==> config.mk <==
export PLATFORM = asap7
export DESIGN_NAME = ls1u_dbus_bridge
export DESIGN_NICKNAME = d
export VERILOG_FILES = /design/src/rtl/ls1u_dbus_bridge.sv
export SDC_FILE = /design/constraint.sdc
export NUM_CORES = 1
export LEC_CHECK = 0
export ABC_AREA = 1
export BUFFER_PORTS_ARGS = -buffer_cell BUFx2_ASAP7_75t_R
export CORE_MARGIN = 1.5
export CORE_UTILIZATION = 40
export CORNER = TC
export CTS_BUF_LIST = BUFx2_ASAP7_75t_R
export CTS_CLUSTER_DIAMETER = 8
export DETAILED_ROUTE_END_ITERATION = 16
export GPL_TIMING_DRIVEN = 0
export PLACE_DENSITY = 0.66
export RECOVER_POWER = 100
export SYNTH_ARGS = -nofsm -noshare
export SYNTH_HDL_FRONTEND = slang
export SYNTH_SLANG_ARGS = --single-unit
==> constraint.sdc <==
# times in ps, capacitances in fF
create_clock -name clk -period 337 [get_ports clk]
set_input_delay 67.4 -clock clk [delete_from_list [all_inputs] [get_ports clk]]
set_output_delay 67.4 -clock clk [all_outputs]
set_load 0.5 [all_outputs]
==> src/rtl/ls1u_dbus_bridge.sv <==
//------------------------------------------------------------------------------
// ls1u_dbus_bridge
//
// Bridges the LS1U CPU data port onto a simple request/acknowledge external
// bus. Loads stall the CPU until the read data has returned. Writes are
// posted: the CPU keeps running unless it issues another load or an MDR write
// while the write is still pending. A wait counter aborts any transfer that
// the slave does not acknowledge within TIMEOUT cycles.
//
// Parameters
//   TIMEOUT    bus wait cycles before a transfer is aborted (1..255)
//
// Ports
//   clk        single clock, rising edge
//   rst        asynchronous active-high reset
//   cpu_op     CPU instruction funct5 (bits [15:11]), not WAIT-gated
//   cpu_dst    CPU instruction write-back destination (bits [10:8])
//   daddr      CPU data address
//   ddata_o    CPU MDR contents (write data)
//   dwrite     one-cycle CPU write strobe
//   ddata_i    read data returned to the CPU
//   WAIT       combinational CPU stall request
//   bus_req    external transfer request
//   bus_we     1 = write, 0 = read
//   bus_addr   transfer address
//   bus_wdata  write data
//   bus_rdata  read data, valid with bus_ack
//   bus_ack    slave completion, only honoured while bus_req = 1
//   bus_err    one-cycle pulse on timeout abort
//------------------------------------------------------------------------------
module ls1u_dbus_bridge #(
   parameter int TIMEOUT = 255
) (
   input  logic        clk,
   input  logic        rst,
   input  logic [4:0]  cpu_op,
   input  logic [2:0]  cpu_dst,
   input  logic [23:0] daddr,
   input  logic [7:0]  ddata_o,
   input  logic        dwrite,
   output logic [7:0]  ddata_i,
   output logic        WAIT,
   output logic        bus_req,
   output logic        bus_we,
   output logic [23:0] bus_addr,
   output logic [7:0]  bus_wdata,
   input  logic [7:0]  bus_rdata,
   input  logic        bus_ack,
   output logic        bus_err
);

   typedef enum logic [1:0] {
      IDLE    = 2'd0,
      RD      = 2'd1,
      RD_DONE = 2'd2,
      WR      = 2'd3
   } state_t;

   // The counter value seen in the last permitted wait cycle.
   localparam logic [7:0] TIMEOUT_LAST = 8'(TIMEOUT - 1);

   state_t      state;
   state_t      next_state;
   logic [7:0]  rd_reg;
   logic [7:0]  wait_cnt;
   logic        is_load;
   logic        is_mdr_wr;
   logic        ack_valid;
   logic        timeout;

   assign is_load = (cpu_op == 5'h04);

   // Instructions that write the MDR back must not overwrite it while a
   // posted write still needs the old value on the bus.
   always_comb begin
      is_mdr_wr = 1'b0;
      if (cpu_dst == 3'h7) begin
         case (cpu_op)
            5'h02, 5'h04, 5'h05, 5'h06, 5'h07, 5'h0D, 5'h10,
            5'h12, 5'h14, 5'h16, 5'h18, 5'h1A, 5'h1C: is_mdr_wr = 1'b1;
            default:                                  is_mdr_wr = 1'b0;
         endcase
      end
   end

   // An acknowledge only counts while a request is outstanding; an ack in
   // the final wait cycle wins over the timeout.
   assign ack_valid = bus_ack & bus_req;
   assign timeout   = ~ack_valid & (wait_cnt == TIMEOUT_LAST);

   assign ddata_i = rd_reg;

   // State register.
   always_ff @(posedge clk or posedge rst) begin
      if (rst) begin
         state <= IDLE;
      end else begin
         state <= next_state;
      end
   end

   // Next-state logic: a write strobe takes priority over a load, and both
   // transfer states leave on either ack or timeout.
   always_comb begin
      next_state = state;
      case (state)
         IDLE: begin
            if (dwrite) begin
               next_state = WR;
            end else if (is_load) begin
               next_state = RD;
            end
         end
         RD: begin
            if (ack_valid || timeout) begin
               next_state = RD_DONE;
            end
         end
         RD_DONE: next_state = IDLE;
         WR: begin
            if (ack_valid || timeout) begin
               next_state = IDLE;
            end
         end
         default: next_state = IDLE;
      endcase
   end

   // CPU stall: a load stalls from issue until the data is back; a pending
   // write only stalls instructions that would need the bus or the MDR.
   // Reset forces the stall low since the state register is already IDLE.
   always_comb begin
      WAIT = 1'b0;
      case (state)
         IDLE:    WAIT = is_load;
         RD:      WAIT = 1'b1;
         WR:      WAIT = is_load | is_mdr_wr;
         default: WAIT = 1'b0;
      endcase
      if (rst) begin
         WAIT = 1'b0;
      end
   end

   // Bus datapath: request fields are captured when a transfer starts and
   // held unchanged until it completes; the counter runs only while waiting.
   always_ff @(posedge clk or posedge rst) begin
      if (rst) begin
         bus_req   <= 1'b0;
         bus_we    <= 1'b0;
         bus_addr  <= 24'h0;
         bus_wdata <= 8'h00;
         bus_err   <= 1'b0;
         rd_reg    <= 8'h00;
         wait_cnt  <= 8'h00;
      end else begin
         bus_err <= 1'b0;
         case (state)
            IDLE: begin
               if (dwrite) begin
                  bus_addr  <= daddr;
                  bus_wdata <= ddata_o;
                  bus_we    <= 1'b1;
                  bus_req   <= 1'b1;
                  wait_cnt  <= 8'h00;
               end else if (is_load) begin
                  bus_addr <= daddr;
                  bus_we   <= 1'b0;
                  bus_req  <= 1'b1;
                  wait_cnt <= 8'h00;
               end
            end
            RD: begin
               if (ack_valid) begin
                  rd_reg  <= bus_rdata;
                  bus_req <= 1'b0;
               end else if (timeout) begin
                  rd_reg  <= 8'hFF;
                  bus_req <= 1'b0;
                  bus_err <= 1'b1;
               end else begin
                  wait_cnt <= wait_cnt + 8'h01;
               end
            end
            WR: begin
               if (ack_valid) begin
                  bus_req <= 1'b0;
               end else if (timeout) begin
                  bus_req <= 1'b0;
                  bus_err <= 1'b1;
               end else begin
                  wait_cnt <= wait_cnt + 8'h01;
               end
            end
            default: begin
            end
         endcase
      end
   end

endmodule

==> flow_metrics.py, run 1 <==
metrics = {
    "status": {
        "run_status": "complete, no violations",
    },
    "setup_path": {
        "startpoint_type": "flip-flop",
        "required_ps": 270,
        "arrival_ps": 257,
        "rr_startpoint": "state[0]$_DFFE_PP0P_",
        "cp-end-kind": "primary output",
        "max_stage_delay_ps": 79,
        "crit_path_max_fanout": 5,
        "critPathKind": "reg2out",
        "slowest_stage": "DFFASRHQNx1",
        "crit_start": "state[0]$_DFFE_PP0P_",
        "cp_top_family": "flip-flops",
        "cp_num_buf_inv": 2,
        "crit_chain": "AND2x4 -> INVx2 -> OR3x1 -> AOI21x1 -> BUFx2",
    },
    "place": {
        "gp_congestion": 0.501,
        "dp_worst_setup_slack_ps": 31.7,
        "place.detailed.hpwl_um": 690,
        "port_buffers": 95,
    },
    "clock_tree": {
        "clk_pin_slew_ps": 48,
        "clock-sinks": 53,
        "clock_tree.buffer_depth": 2,
        "cts-htree-levels": 2,
        "clock_latency_ps": 59,
        "clock-root-buffer": "BUFx2",
        "cts_tree": "built",
        "cts_buffers": 5,
        "ctsHoldBuffers": 0,
    },
    "detailed_routing": {
        "wl_m4_um": 62,
        "via_per_inst": 5.61,
        "vias": 3001,
        "drt-wirelength-per-cell_um": 1.63,
        "wl_m2_um": 332,
        "drtIter0Drc": 73,
        "ant_nets": 0,
        "drtPass1Iterations": 4,
        "m3_length_um": 410,
        "drt-total-wl_um": 873,
        "drc_errors": 0,
    },
    "yosys": {
        "synth-seq-cells": 53,
        "syn_area_um2": 40.7,
        "syn_area_per_cell_um2": 0.135,
        "synthCells": 302,
        "ys_seq_area_frac": 0.494,
        "synth_cell_types": 23,
        "synth_warnings": 1,
    },
    "hold_path": {
        "min-delay-start": "ddata_o[2]",
        "worst_hold_path_type": "in2reg",
    },
    "floorplan": {
        "core_um2": 97.6,
        "initial_utilization": 0.417,
        "die-area_um2": 171,
        "die_h_um": 13.1,
        "pin_count": 96,
        "row_count": 36,
        "fp.dieW_um": 13.1,
    },
    "pwr": {
        "power_density_mw_per_mm2": 15500,
        "p_leak_nw": 33.8,
        "peakVddDrop_uv": 4320,
    },
    "finish": {
        "ff_latch_area_um2": 20.1,
        "final_net_count": 514,
        "fill_cells": 585,
        "drive_gt1_frac": 0.287,
        "syn2layout_area_growth_pct": 30.0,
        "num_antenna_cells": 0,
        "multi_input_area_um2": 16.0,
    },
    "timing": {
        "fin_skew_ps": 6.94,
        "fin_setup_tns_ps": 0,
        "post-route-min-period_ps": 324,
        "relSlewSlack": 0.599,
        "max_freq_mhz": 3080,
        "finalHoldViolCount": 0,
        "final_max_slew_viol_count": 0,
        "setup_viol": 0,
        "rsz0062_at_grt": "no",
        "tightest_slew_ps": 128,
        "fin_crit_sh": 0.962,
        "fin_ws_ps": 12.8,
    },
    "global_routing": {
        "track_usage": 0.0619,
        "grt_start_max_net_pins": 24,
        "grt_pass1_wl_mm": 1.37,
        "first_global_vias": 2903,
        "grt_overflow": 0,
    },
    "flow_run": {
        "cap_violations": 0,
    },
}
[cells by family after synthesis]
group,synth area share
DFF,0.494
buffers and inverters,0.109
AOI/OAI and AO/OA,0.175
and+or+nand+nor,0.221
other,0.00108
[worst register-to-register path, stage delays in order (launching register included)]
cell	delay, ps
DFFASRHQNx1	81
BUFx2	30
BUFx2	20
BUFx2	21
AND3x1	17
BUFx2	32
BUFx2	41
NOR2x1	15
AO21x1	17
[state kept, by name, summed over array words and instances, names as in the netlist]
name / count
bus_addr: 24
bus_wdata: 8
ddata_i: 8
wait_cnt: 8
state: 2
bus_err: 1
bus_req: 1
bus_we: 1
[power by group]
group	internal (W)	switching (W)	leakage [nW]	total, W
clock network	0.0000215	0.0000601	0.614	0.0000815
registers	0.000282	0.0000404	9.01	0.000323
logic	0.000194	0.000219	24.2	0.000413
total	0.000498	0.000320	33.8	0.000817
[routing by layer]
layer  global-route usage  share of wire  vias to the layer above
M1                      -              -                     1215
M2                  0.138           0.38                     1576
M3                  0.120           0.47                      148
M4                 0.0175          0.071                       62
M5                 0.0293          0.077                        0
M6                      0              0                        0
M7                      0              0                        -
[Yosys cell counts]
library cell  count  area (um^2)
NOR3x1            1        0.160
NAND2x2           2        0.292
BUFx3             2        0.175
BUFx2            10        0.729
NOR2x2            1        0.146
AND2x4            1        0.146
AND3x1           27         2.36
AO21x1           40         3.50
BUFx6f            1        0.146
OA21x2            1        0.102
NAND2x1           6        0.525
NAND3x1          12         1.92
AOI21x1          11         1.28
AOI22x1           1        0.146
TIEHIx1           1       0.0437
INVx2             3        0.175
OR3x1             5        0.437
INVx1            73         3.19
OAI21x1          18         2.10
NOR2x1           21         1.84
DFFASRHQNx1      53         20.1
AND2x2            4        0.350
AND4x1            8        0.816
[through the flow]
step	cells	hold slack [ps]	utilization	instance area, um^2	total power [W]
floorplan	354	56.2	-	43.0	0.000614
global placement	521	57.8	0.532	52.0	0.000738
detailed placement	523	58.1	0.538	52.5	0.000742
CTS	534	12.1	0.547	53.4	0.000830
global route	535	13.5	0.542	52.9	0.000857
finish	535	19.6	0.542	52.9	0.000817
[cell type report]
| type | count | share of cell area |
|---|---|---|
| sequential | 53 | 0.380 |
| multi-input combinational | 159 | 0.303 |
| timing repair buffer | 101 | 0.140 |
| inverter | 76 | 0.0642 |
| tie | 53 | 0.0438 |
| tap | 72 | 0.0397 |
| buffer | 13 | 0.0185 |
| clock buffer | 6 | 0.00827 |
| clock inverter | 2 | 0.00331 |
[cells in the final DEF (no fill, tap or decap), types with 11 or more instances in the layout]
cell,count
BUFx2,117
INVx1,71
DFFASRHQNx1,53
TIEHIx1,53
AO21x1,40
AND3x1,27
NOR2x1,22
OAI21x1,18
NAND3x1,12
AOI21x1,11
[worst paths after layout]
check | to | slack (ps) | depth (start not counted)
worst max-delay path | WAIT | 13 | 5
worst min-delay path | bus_wdata[2]$_DFFE_PP0P_ | 20 | 2
worst max register to register | bus_wdata[7]$_DFFE_PP0P_ | 47 | 8
worst min register to register | ddata_i[1]$_DFFE_PP0P_ | 55 | 1
max in group asynchronous | bus_addr[1]$_DFFE_PP0P_ | 133 | 4
min in group asynchronous | state[1]$_DFFE_PP0P_ | 25 | 2
[what timing repair did]
action	4_1_cts	5_1_grt
gates resized for setup	1	4
setup buffers	3	1
endpoints found under the setup margin	1	1
Power figures use the tool's default switching activity.
==> run 2, diff against run 1 <==
--- a/config.mk
+++ b/config.mk
@@ -14,7 +14,7 @@
 export CTS_CLUSTER_DIAMETER = 8
 export DETAILED_ROUTE_END_ITERATION = 16
 export GPL_TIMING_DRIVEN = 0
-export PLACE_DENSITY = 0.66
+export PLACE_DENSITY_LB_ADDON = 0.12
 export RECOVER_POWER = 100
 export SYNTH_ARGS = -nofsm -noshare
 export SYNTH_HDL_FRONTEND = slang
==> constraint.sdc (replaced) <==
# times in ps, capacitances in fF
create_clock -name clk -period 290 [get_ports clk]
set_input_delay 58 -clock clk [delete_from_list [all_inputs] [get_ports clk]]
set_output_delay 58 -clock clk [all_outputs]
set_load 0.5 [all_outputs]
==> run 2 against run 1 <==
The run now ends with setup timing unresolved. Sequential power up 16%. Critical path depth unchanged. Wire length up 2.2%. Cell count increased by 0.75%. Non-clock buffer count increased by 4. Flip-flop and latch count unchanged. Clock power is 11% higher. Worst setup slack worse by 19 ps. Via count grew 4.5%. Sequential share of layout area decreased by 0.53 points. Largest cell class unchanged.
==> flow_metrics.py, run 2 (same netlist as run 1, synthesis figures left out) <==
metrics = {
    "status": {
        "run_status": "finished, violations left",
        "failed_checks": "setup timing",
    },
    "finish": {
        "num_antenna_cells": 0,
        "final_util": 0.549,
        "syn2layout_area_growth_pct": 31.8,
        "drive_gt1_frac": 0.302,
        "final_net_count": 518,
        "final_area_um2": 53.6,
        "fin_cells": 539,
        "top_register": "bus_addr",
        "layout_commonest_cell": "BUFx2",
        "largest_reg_flops": 24,
        "mostFrequentLayoutCells": "111 x BUFx2, 69 x INVx1, 53 x DFFASRHQNx1, 53 x TIEHIx1, 40 x AO21x1",
    },
    "place": {
        "placed_cells": 523,
        "gp_congestion": 0.497,
        "place.detailed.hpwl_um": 701,
        "dpl_cell_area_um2": 52.5,
        "port_buffers": 95,
    },
    "setup_path": {
        "rr_startpoint": "state[1]$_DFFE_PP0P_",
        "startpoint_type": "flip-flop",
        "reg2reg_slack_ps": 16,
        "required_ps": 232,
        "critPathKind": "reg2out",
        "arrival_ps": 238,
        "crit_path_max_fanout": 3,
        "crit_start": "state[0]$_DFFE_PP0P_",
        "reg2reg_depth": 6,
        "r2r_end": "wait_cnt[1]$_DFFE_PP0P_",
        "cp-end-kind": "primary output",
    },
    "floorplan": {
        "die_h_um": 13.1,
        "initial_utilization": 0.417,
        "fp.dieW_um": 13.1,
        "pin_count": 96,
        "core_um2": 97.6,
        "row_count": 36,
        "die-area_um2": 171,
    },
    "clock_tree": {
        "cts-htree-levels": 2,
        "cts_buffers": 5,
        "clock_latency_ps": 59,
        "cts_tree": "built",
        "ctsHoldBuffers": 0,
        "clock-root-buffer": "BUFx2",
        "clk_pin_slew_ps": 49,
        "clock_tree.buffer_depth": 2,
        "clock-sinks": 53,
    },
    "flow_run": {
        "cap_violations": 0,
    },
    "detailed_routing": {
        "drt-total-wl_um": 892,
        "drt-wirelength-per-cell_um": 1.65,
        "drc_errors": 0,
        "vias": 3135,
        "via_per_inst": 5.82,
        "drtIter0Drc": 71,
        "drtPass1Iterations": 3,
        "ant_nets": 0,
    },
    "pwr": {
        "pwr-share-clk": 0.092,
        "p_int_w": 0.000597,
        "seq_power_share": 0.383,
        "peakVddDrop_uv": 5190,
        "switchingPower_w": 0.000380,
        "p_leak_nw": 35.1,
        "p_sw_frac": 0.389,
        "p_comb_frac": 0.524,
        "power_density_mw_per_mm2": 18200,
    },
    "global_routing": {
        "first_global_vias": 3028,
        "use_m3": 0.125,
        "grt_pass1_wl_mm": 1.41,
        "grt_use_m4": 0.0215,
        "grt_overflow": 0,
        "top_usage_layer": "M2",
        "grtUsagem2": 0.140,
        "track_usage": 0.0632,
        "grt_start_max_net_pins": 21,
    },
    "timing": {
        "relSlewSlack": 0.722,
        "max_freq_mhz": 3370,
        "setup_viol": 1,
        "post-route-min-period_ps": 296,
        "finalHoldViolCount": 0,
        "hold_ws_ps": 4.38,
        "fin_ws_ps": -6.36,
        "fin_setup_tns_ps": -6.36,
        "fin_crit_sh": 1.02,
        "final_max_slew_viol_count": 0,
        "rsz0062_at_grt": "yes",
        "fin_skew_ps": 8.37,
        "tightest_slew_ps": 89.1,
    },
    "hold_path": {
        "worst_hold_path_type": "in2async",
    },
}
-- run 2: how the worst max path moves through the flow --
stage | end | slack (ps)
after CTS | WAIT | -10
after global placement | wait_cnt[0]$_DFFE_PP0P_ | -5
after floorplan | ddata_i[0]$_DFFE_PP0P_ | 45
after global routing | WAIT | -16
final | WAIT | -6
after detailed placement | wait_cnt[6]$_DFFE_PP0P_ | -6
-- run 2: stage by stage --
stage | total power (W) | setup WS (ps)
5_1_grt | 0.00102 | -15.5
3_3_place_gp | 0.000859 | -4.73
4_1_cts | 0.000988 | -10.1
3_5_place_dp | 0.000865 | -5.67
6_report | 0.000977 | -6.36
2_1_floorplan | 0.000713 | 45.4
-- run 2: repair_timing --
action                     in CTS  in global routing
resized for setup              14                  1
cloned                          0                  0
setup endpoints to repair       1                  1
setup buffers                   7                  1
pin swaps                       3                  4
-- run 2: critical path: stages (launching register included) --
cell	delay, ps
DFFASRHQNx1	77
AND2x4	29
INVx5	7
OR3x1	33
AOI21x1	14
BUFx3	18
-- run 2: area by class of cell --
type / instances / area (um^2)
buffer: 13 / 1.12
clock buffer: 6 / 0.437
clock inverter: 2 / 0.131
fill: 577 / 44.0
inverter: 76 / 3.51
multi-input combinational: 159 / 16.1
sequential: 53 / 20.1
tap: 72 / 2.10
tie: 53 / 2.32
timing repair buffer: 105 / 7.79
-- run 2: routing by layer --
| layer | part of all wire | wire [um] |
|---|---|---|
| M7 | 0 | 0 |
| M6 | 0 | 0 |
| M5 | 0.064 | 57 |
| M4 | 0.091 | 81 |
| M3 | 0.47 | 418 |
| M2 | 0.38 | 335 |
-- run 2: power by group through the flow --
| stage | Clock [W] | Combinational, W | Sequential (W) |
|---|---|---|---|
| 6_report | 0.0000904 | 0.000512 | 0.000374 |
| 5_1_grt | 0.0000989 | 0.000543 | 0.000380 |
| 4_1_cts | 0.0000938 | 0.000519 | 0.000375 |
| 3_5_place_dp | 0 | 0.000480 | 0.000385 |
| 3_3_place_gp | 0 | 0.000475 | 0.000384 |
| 2_1_floorplan | 0 | 0.000334 | 0.000380 |
==> run 3, diff against run 2 <==
--- a/config.mk
+++ b/config.mk
@@ -7,8 +7,9 @@
 export LEC_CHECK = 0
 export ABC_AREA = 1
 export BUFFER_PORTS_ARGS = -buffer_cell BUFx2_ASAP7_75t_R
+export CORE_ASPECT_RATIO = 1.75
 export CORE_MARGIN = 1.5
-export CORE_UTILIZATION = 40
+export CORE_UTILIZATION = 45
 export CORNER = TC
 export CTS_BUF_LIST = BUFx2_ASAP7_75t_R
 export CTS_CLUSTER_DIAMETER = 8
==> constraint.sdc (replaced) <==
# times in ps, capacitances in fF
create_clock -name clk -period 340 [get_ports clk]
set_input_delay 68 -clock clk [delete_from_list [all_inputs] [get_ports clk]]
set_output_delay 68 -clock clk [all_outputs]
set_load 0.5 [all_outputs]
==> run 3 against run 2 <==
The flow now finishes without violations. Worst setup slack better by 24 ps. Flip-flop and latch count stayed put. Wire length is 0.67% higher. Via count is 0.41% lower. Combinational power is 21% lower. Die area is 7.3% lower. Clock power is 10% lower. Sequential power is 15% lower.
==> flow_metrics.py, run 3 (same netlist as run 1, synthesis figures left out) <==
metrics = {
    "finish": {
        "top_register": "bus_addr",
        "final_util": 0.599,
        "fin_cells": 551,
        "num_antenna_cells": 0,
        "final_area_um2": 53.1,
        "syn2layout_area_growth_pct": 30.5,
        "drive_gt1_frac": 0.281,
        "fill_cells": 564,
        "largest_reg_flops": 24,
        "final_net_count": 510,
        "mostFrequentLayoutCells": "116 x BUFx2, 71 x INVx1, 53 x DFFASRHQNx1, 53 x TIEHIx1, 40 x AO21x1",
        "layout_commonest_cell": "BUFx2",
    },
    "global_routing": {
        "first_global_vias": 3054,
        "use_m3": 0.144,
        "top_usage_layer": "M3",
        "grt_use_m4": 0.0172,
        "grt_start_max_net_pins": 32,
        "grt_overflow": 0,
        "grt_pass1_wl_mm": 1.47,
        "track_usage": 0.0714,
        "grtUsagem2": 0.143,
    },
    "setup_path": {
        "startpoint_type": "flip-flop",
        "required_ps": 272,
        "reg2reg_slack_ps": 56,
        "arrival_ps": 255,
        "max_stage_delay_ps": 73,
        "critPathKind": "reg2out",
        "slowest_stage": "DFFASRHQNx1",
        "crit_chain": "BUFx2 -> INVx2 -> OAI21x1 -> OAI21x1 -> AOI21x1 -> BUFx2",
        "cp_top_family": "buffers and inverters",
        "cp-end-kind": "primary output",
        "cp_num_buf_inv": 3,
        "crit_path_max_fanout": 10,
    },
    "timing": {
        "relSlewSlack": 0.375,
        "fin_setup_tns_ps": 0,
        "tightest_slew_ps": 200,
        "rsz0062_at_grt": "no",
        "max_freq_mhz": 3100,
        "fin_crit_sh": 0.949,
        "setup_viol": 0,
        "fin_skew_ps": 6.75,
        "final_max_slew_viol_count": 0,
        "post-route-min-period_ps": 323,
        "hold_ws_ps": 19.1,
        "finalHoldViolCount": 0,
    },
    "clock_tree": {
        "clock-root-buffer": "BUFx2",
        "cts_tree": "built",
        "ctsHoldBuffers": 0,
        "clock-sinks": 53,
        "cts_buffers": 5,
        "clock_tree.buffer_depth": 2,
        "cts-htree-levels": 2,
        "clock_latency_ps": 60,
        "clk_pin_slew_ps": 50,
    },
    "pwr": {
        "seq_power_share": 0.396,
        "switchingPower_w": 0.000318,
        "peakVddDrop_uv": 3210,
        "p_int_w": 0.000485,
        "pwr-share-clk": 0.101,
        "p_sw_frac": 0.396,
        "p_comb_frac": 0.503,
        "p_leak_nw": 33.4,
        "power_density_mw_per_mm2": 15100,
    },
    "floorplan": {
        "die-area_um2": 159,
        "row_count": 46,
        "initial_utilization": 0.459,
        "pin_count": 96,
        "fp.dieW_um": 10.2,
        "die_h_um": 15.6,
        "core_um2": 88.5,
    },
    "status": {
        "run_status": "complete, no violations",
    },
    "flow_run": {
        "cap_violations": 0,
    },
    "detailed_routing": {
        "via_per_inst": 5.67,
        "drtPass1Iterations": 3,
        "drt-wirelength-per-cell_um": 1.63,
        "drt-total-wl_um": 898,
        "drtIter0Drc": 138,
        "drc_errors": 0,
        "ant_nets": 0,
        "vias": 3122,
    },
    "place": {
        "place.detailed.hpwl_um": 729,
        "dpl_cell_area_um2": 52.9,
        "gp_congestion": 0.522,
        "placed_cells": 542,
        "port_buffers": 95,
    },
    "hold_path": {
        "worst_hold_path_type": "in2reg",
    },
}
## run 3: path summary, 6_finish.rpt
path | from | end | depth (start not counted)
worst min register to register | ddata_i[6]$_DFFE_PP0P_ | ddata_i[6]$_DFFE_PP0P_ | 1
worst max register to register | wait_cnt[1]$_DFFE_PP0P_ | state[1]$_DFFE_PP0P_ | 7
worst max-delay path | state[1]$_DFFE_PP0P_ | WAIT | 6
worst min-delay path | ddata_o[5] | bus_wdata[5]$_DFFE_PP0P_ | 2
max in group asynchronous | rst | bus_addr[6]$_DFFE_PP0P_ | 3
min in group asynchronous | rst | ddata_i[5]$_DFFE_PP0P_ | 2
## run 3: area by class of cell
| cell class | instances | area [um^2] | share of cell area |
|---|---|---|---|
| flip-flops and latches | 53 | 20.1 | 0.379 |
| multi-input cells | 159 | 16.0 | 0.301 |
| repair buffers | 97 | 7.07 | 0.133 |
| inverters | 76 | 3.40 | 0.0640 |
| well taps | 92 | 2.68 | 0.0505 |
| tie cells | 53 | 2.32 | 0.0437 |
| plain buffers | 13 | 0.948 | 0.0179 |
| clock buffers | 6 | 0.437 | 0.00824 |
| clock inverters | 2 | 0.175 | 0.00330 |
## run 3: power groups by stage
stage          clock (W)  combinational [W]  sequential (W)
5_1_grt        0.0000879           0.000431        0.000323
3_5_place_dp           0           0.000409        0.000328
4_1_cts        0.0000827           0.000417        0.000319
3_3_place_gp           0           0.000404        0.000328
6_report       0.0000810           0.000404        0.000318
2_1_floorplan          0           0.000284        0.000324
## run 3: layer usage
metal	up-vias	wire [um]
M1	1207	-
M2	1657	287
M3	182	450
M4	76	68
M5	0	91
M6	0	0
M7	-	0
## run 3: through the flow
stage | setup slack (ps) | total power, W
6_report | 17.2 | 0.000803
5_1_grt | 2.63 | 0.000842
4_1_cts | 3.28 | 0.000818
3_5_place_dp | 33.5 | 0.000738
3_3_place_gp | 34.6 | 0.000732
2_1_floorplan | 85.9 | 0.000608
## run 3: timing repair
item,4_1_cts,5_1_grt
gates resized for setup,1,1
endpoints found under the setup margin,1,1
setup buffers,1,0
cloned,0,0
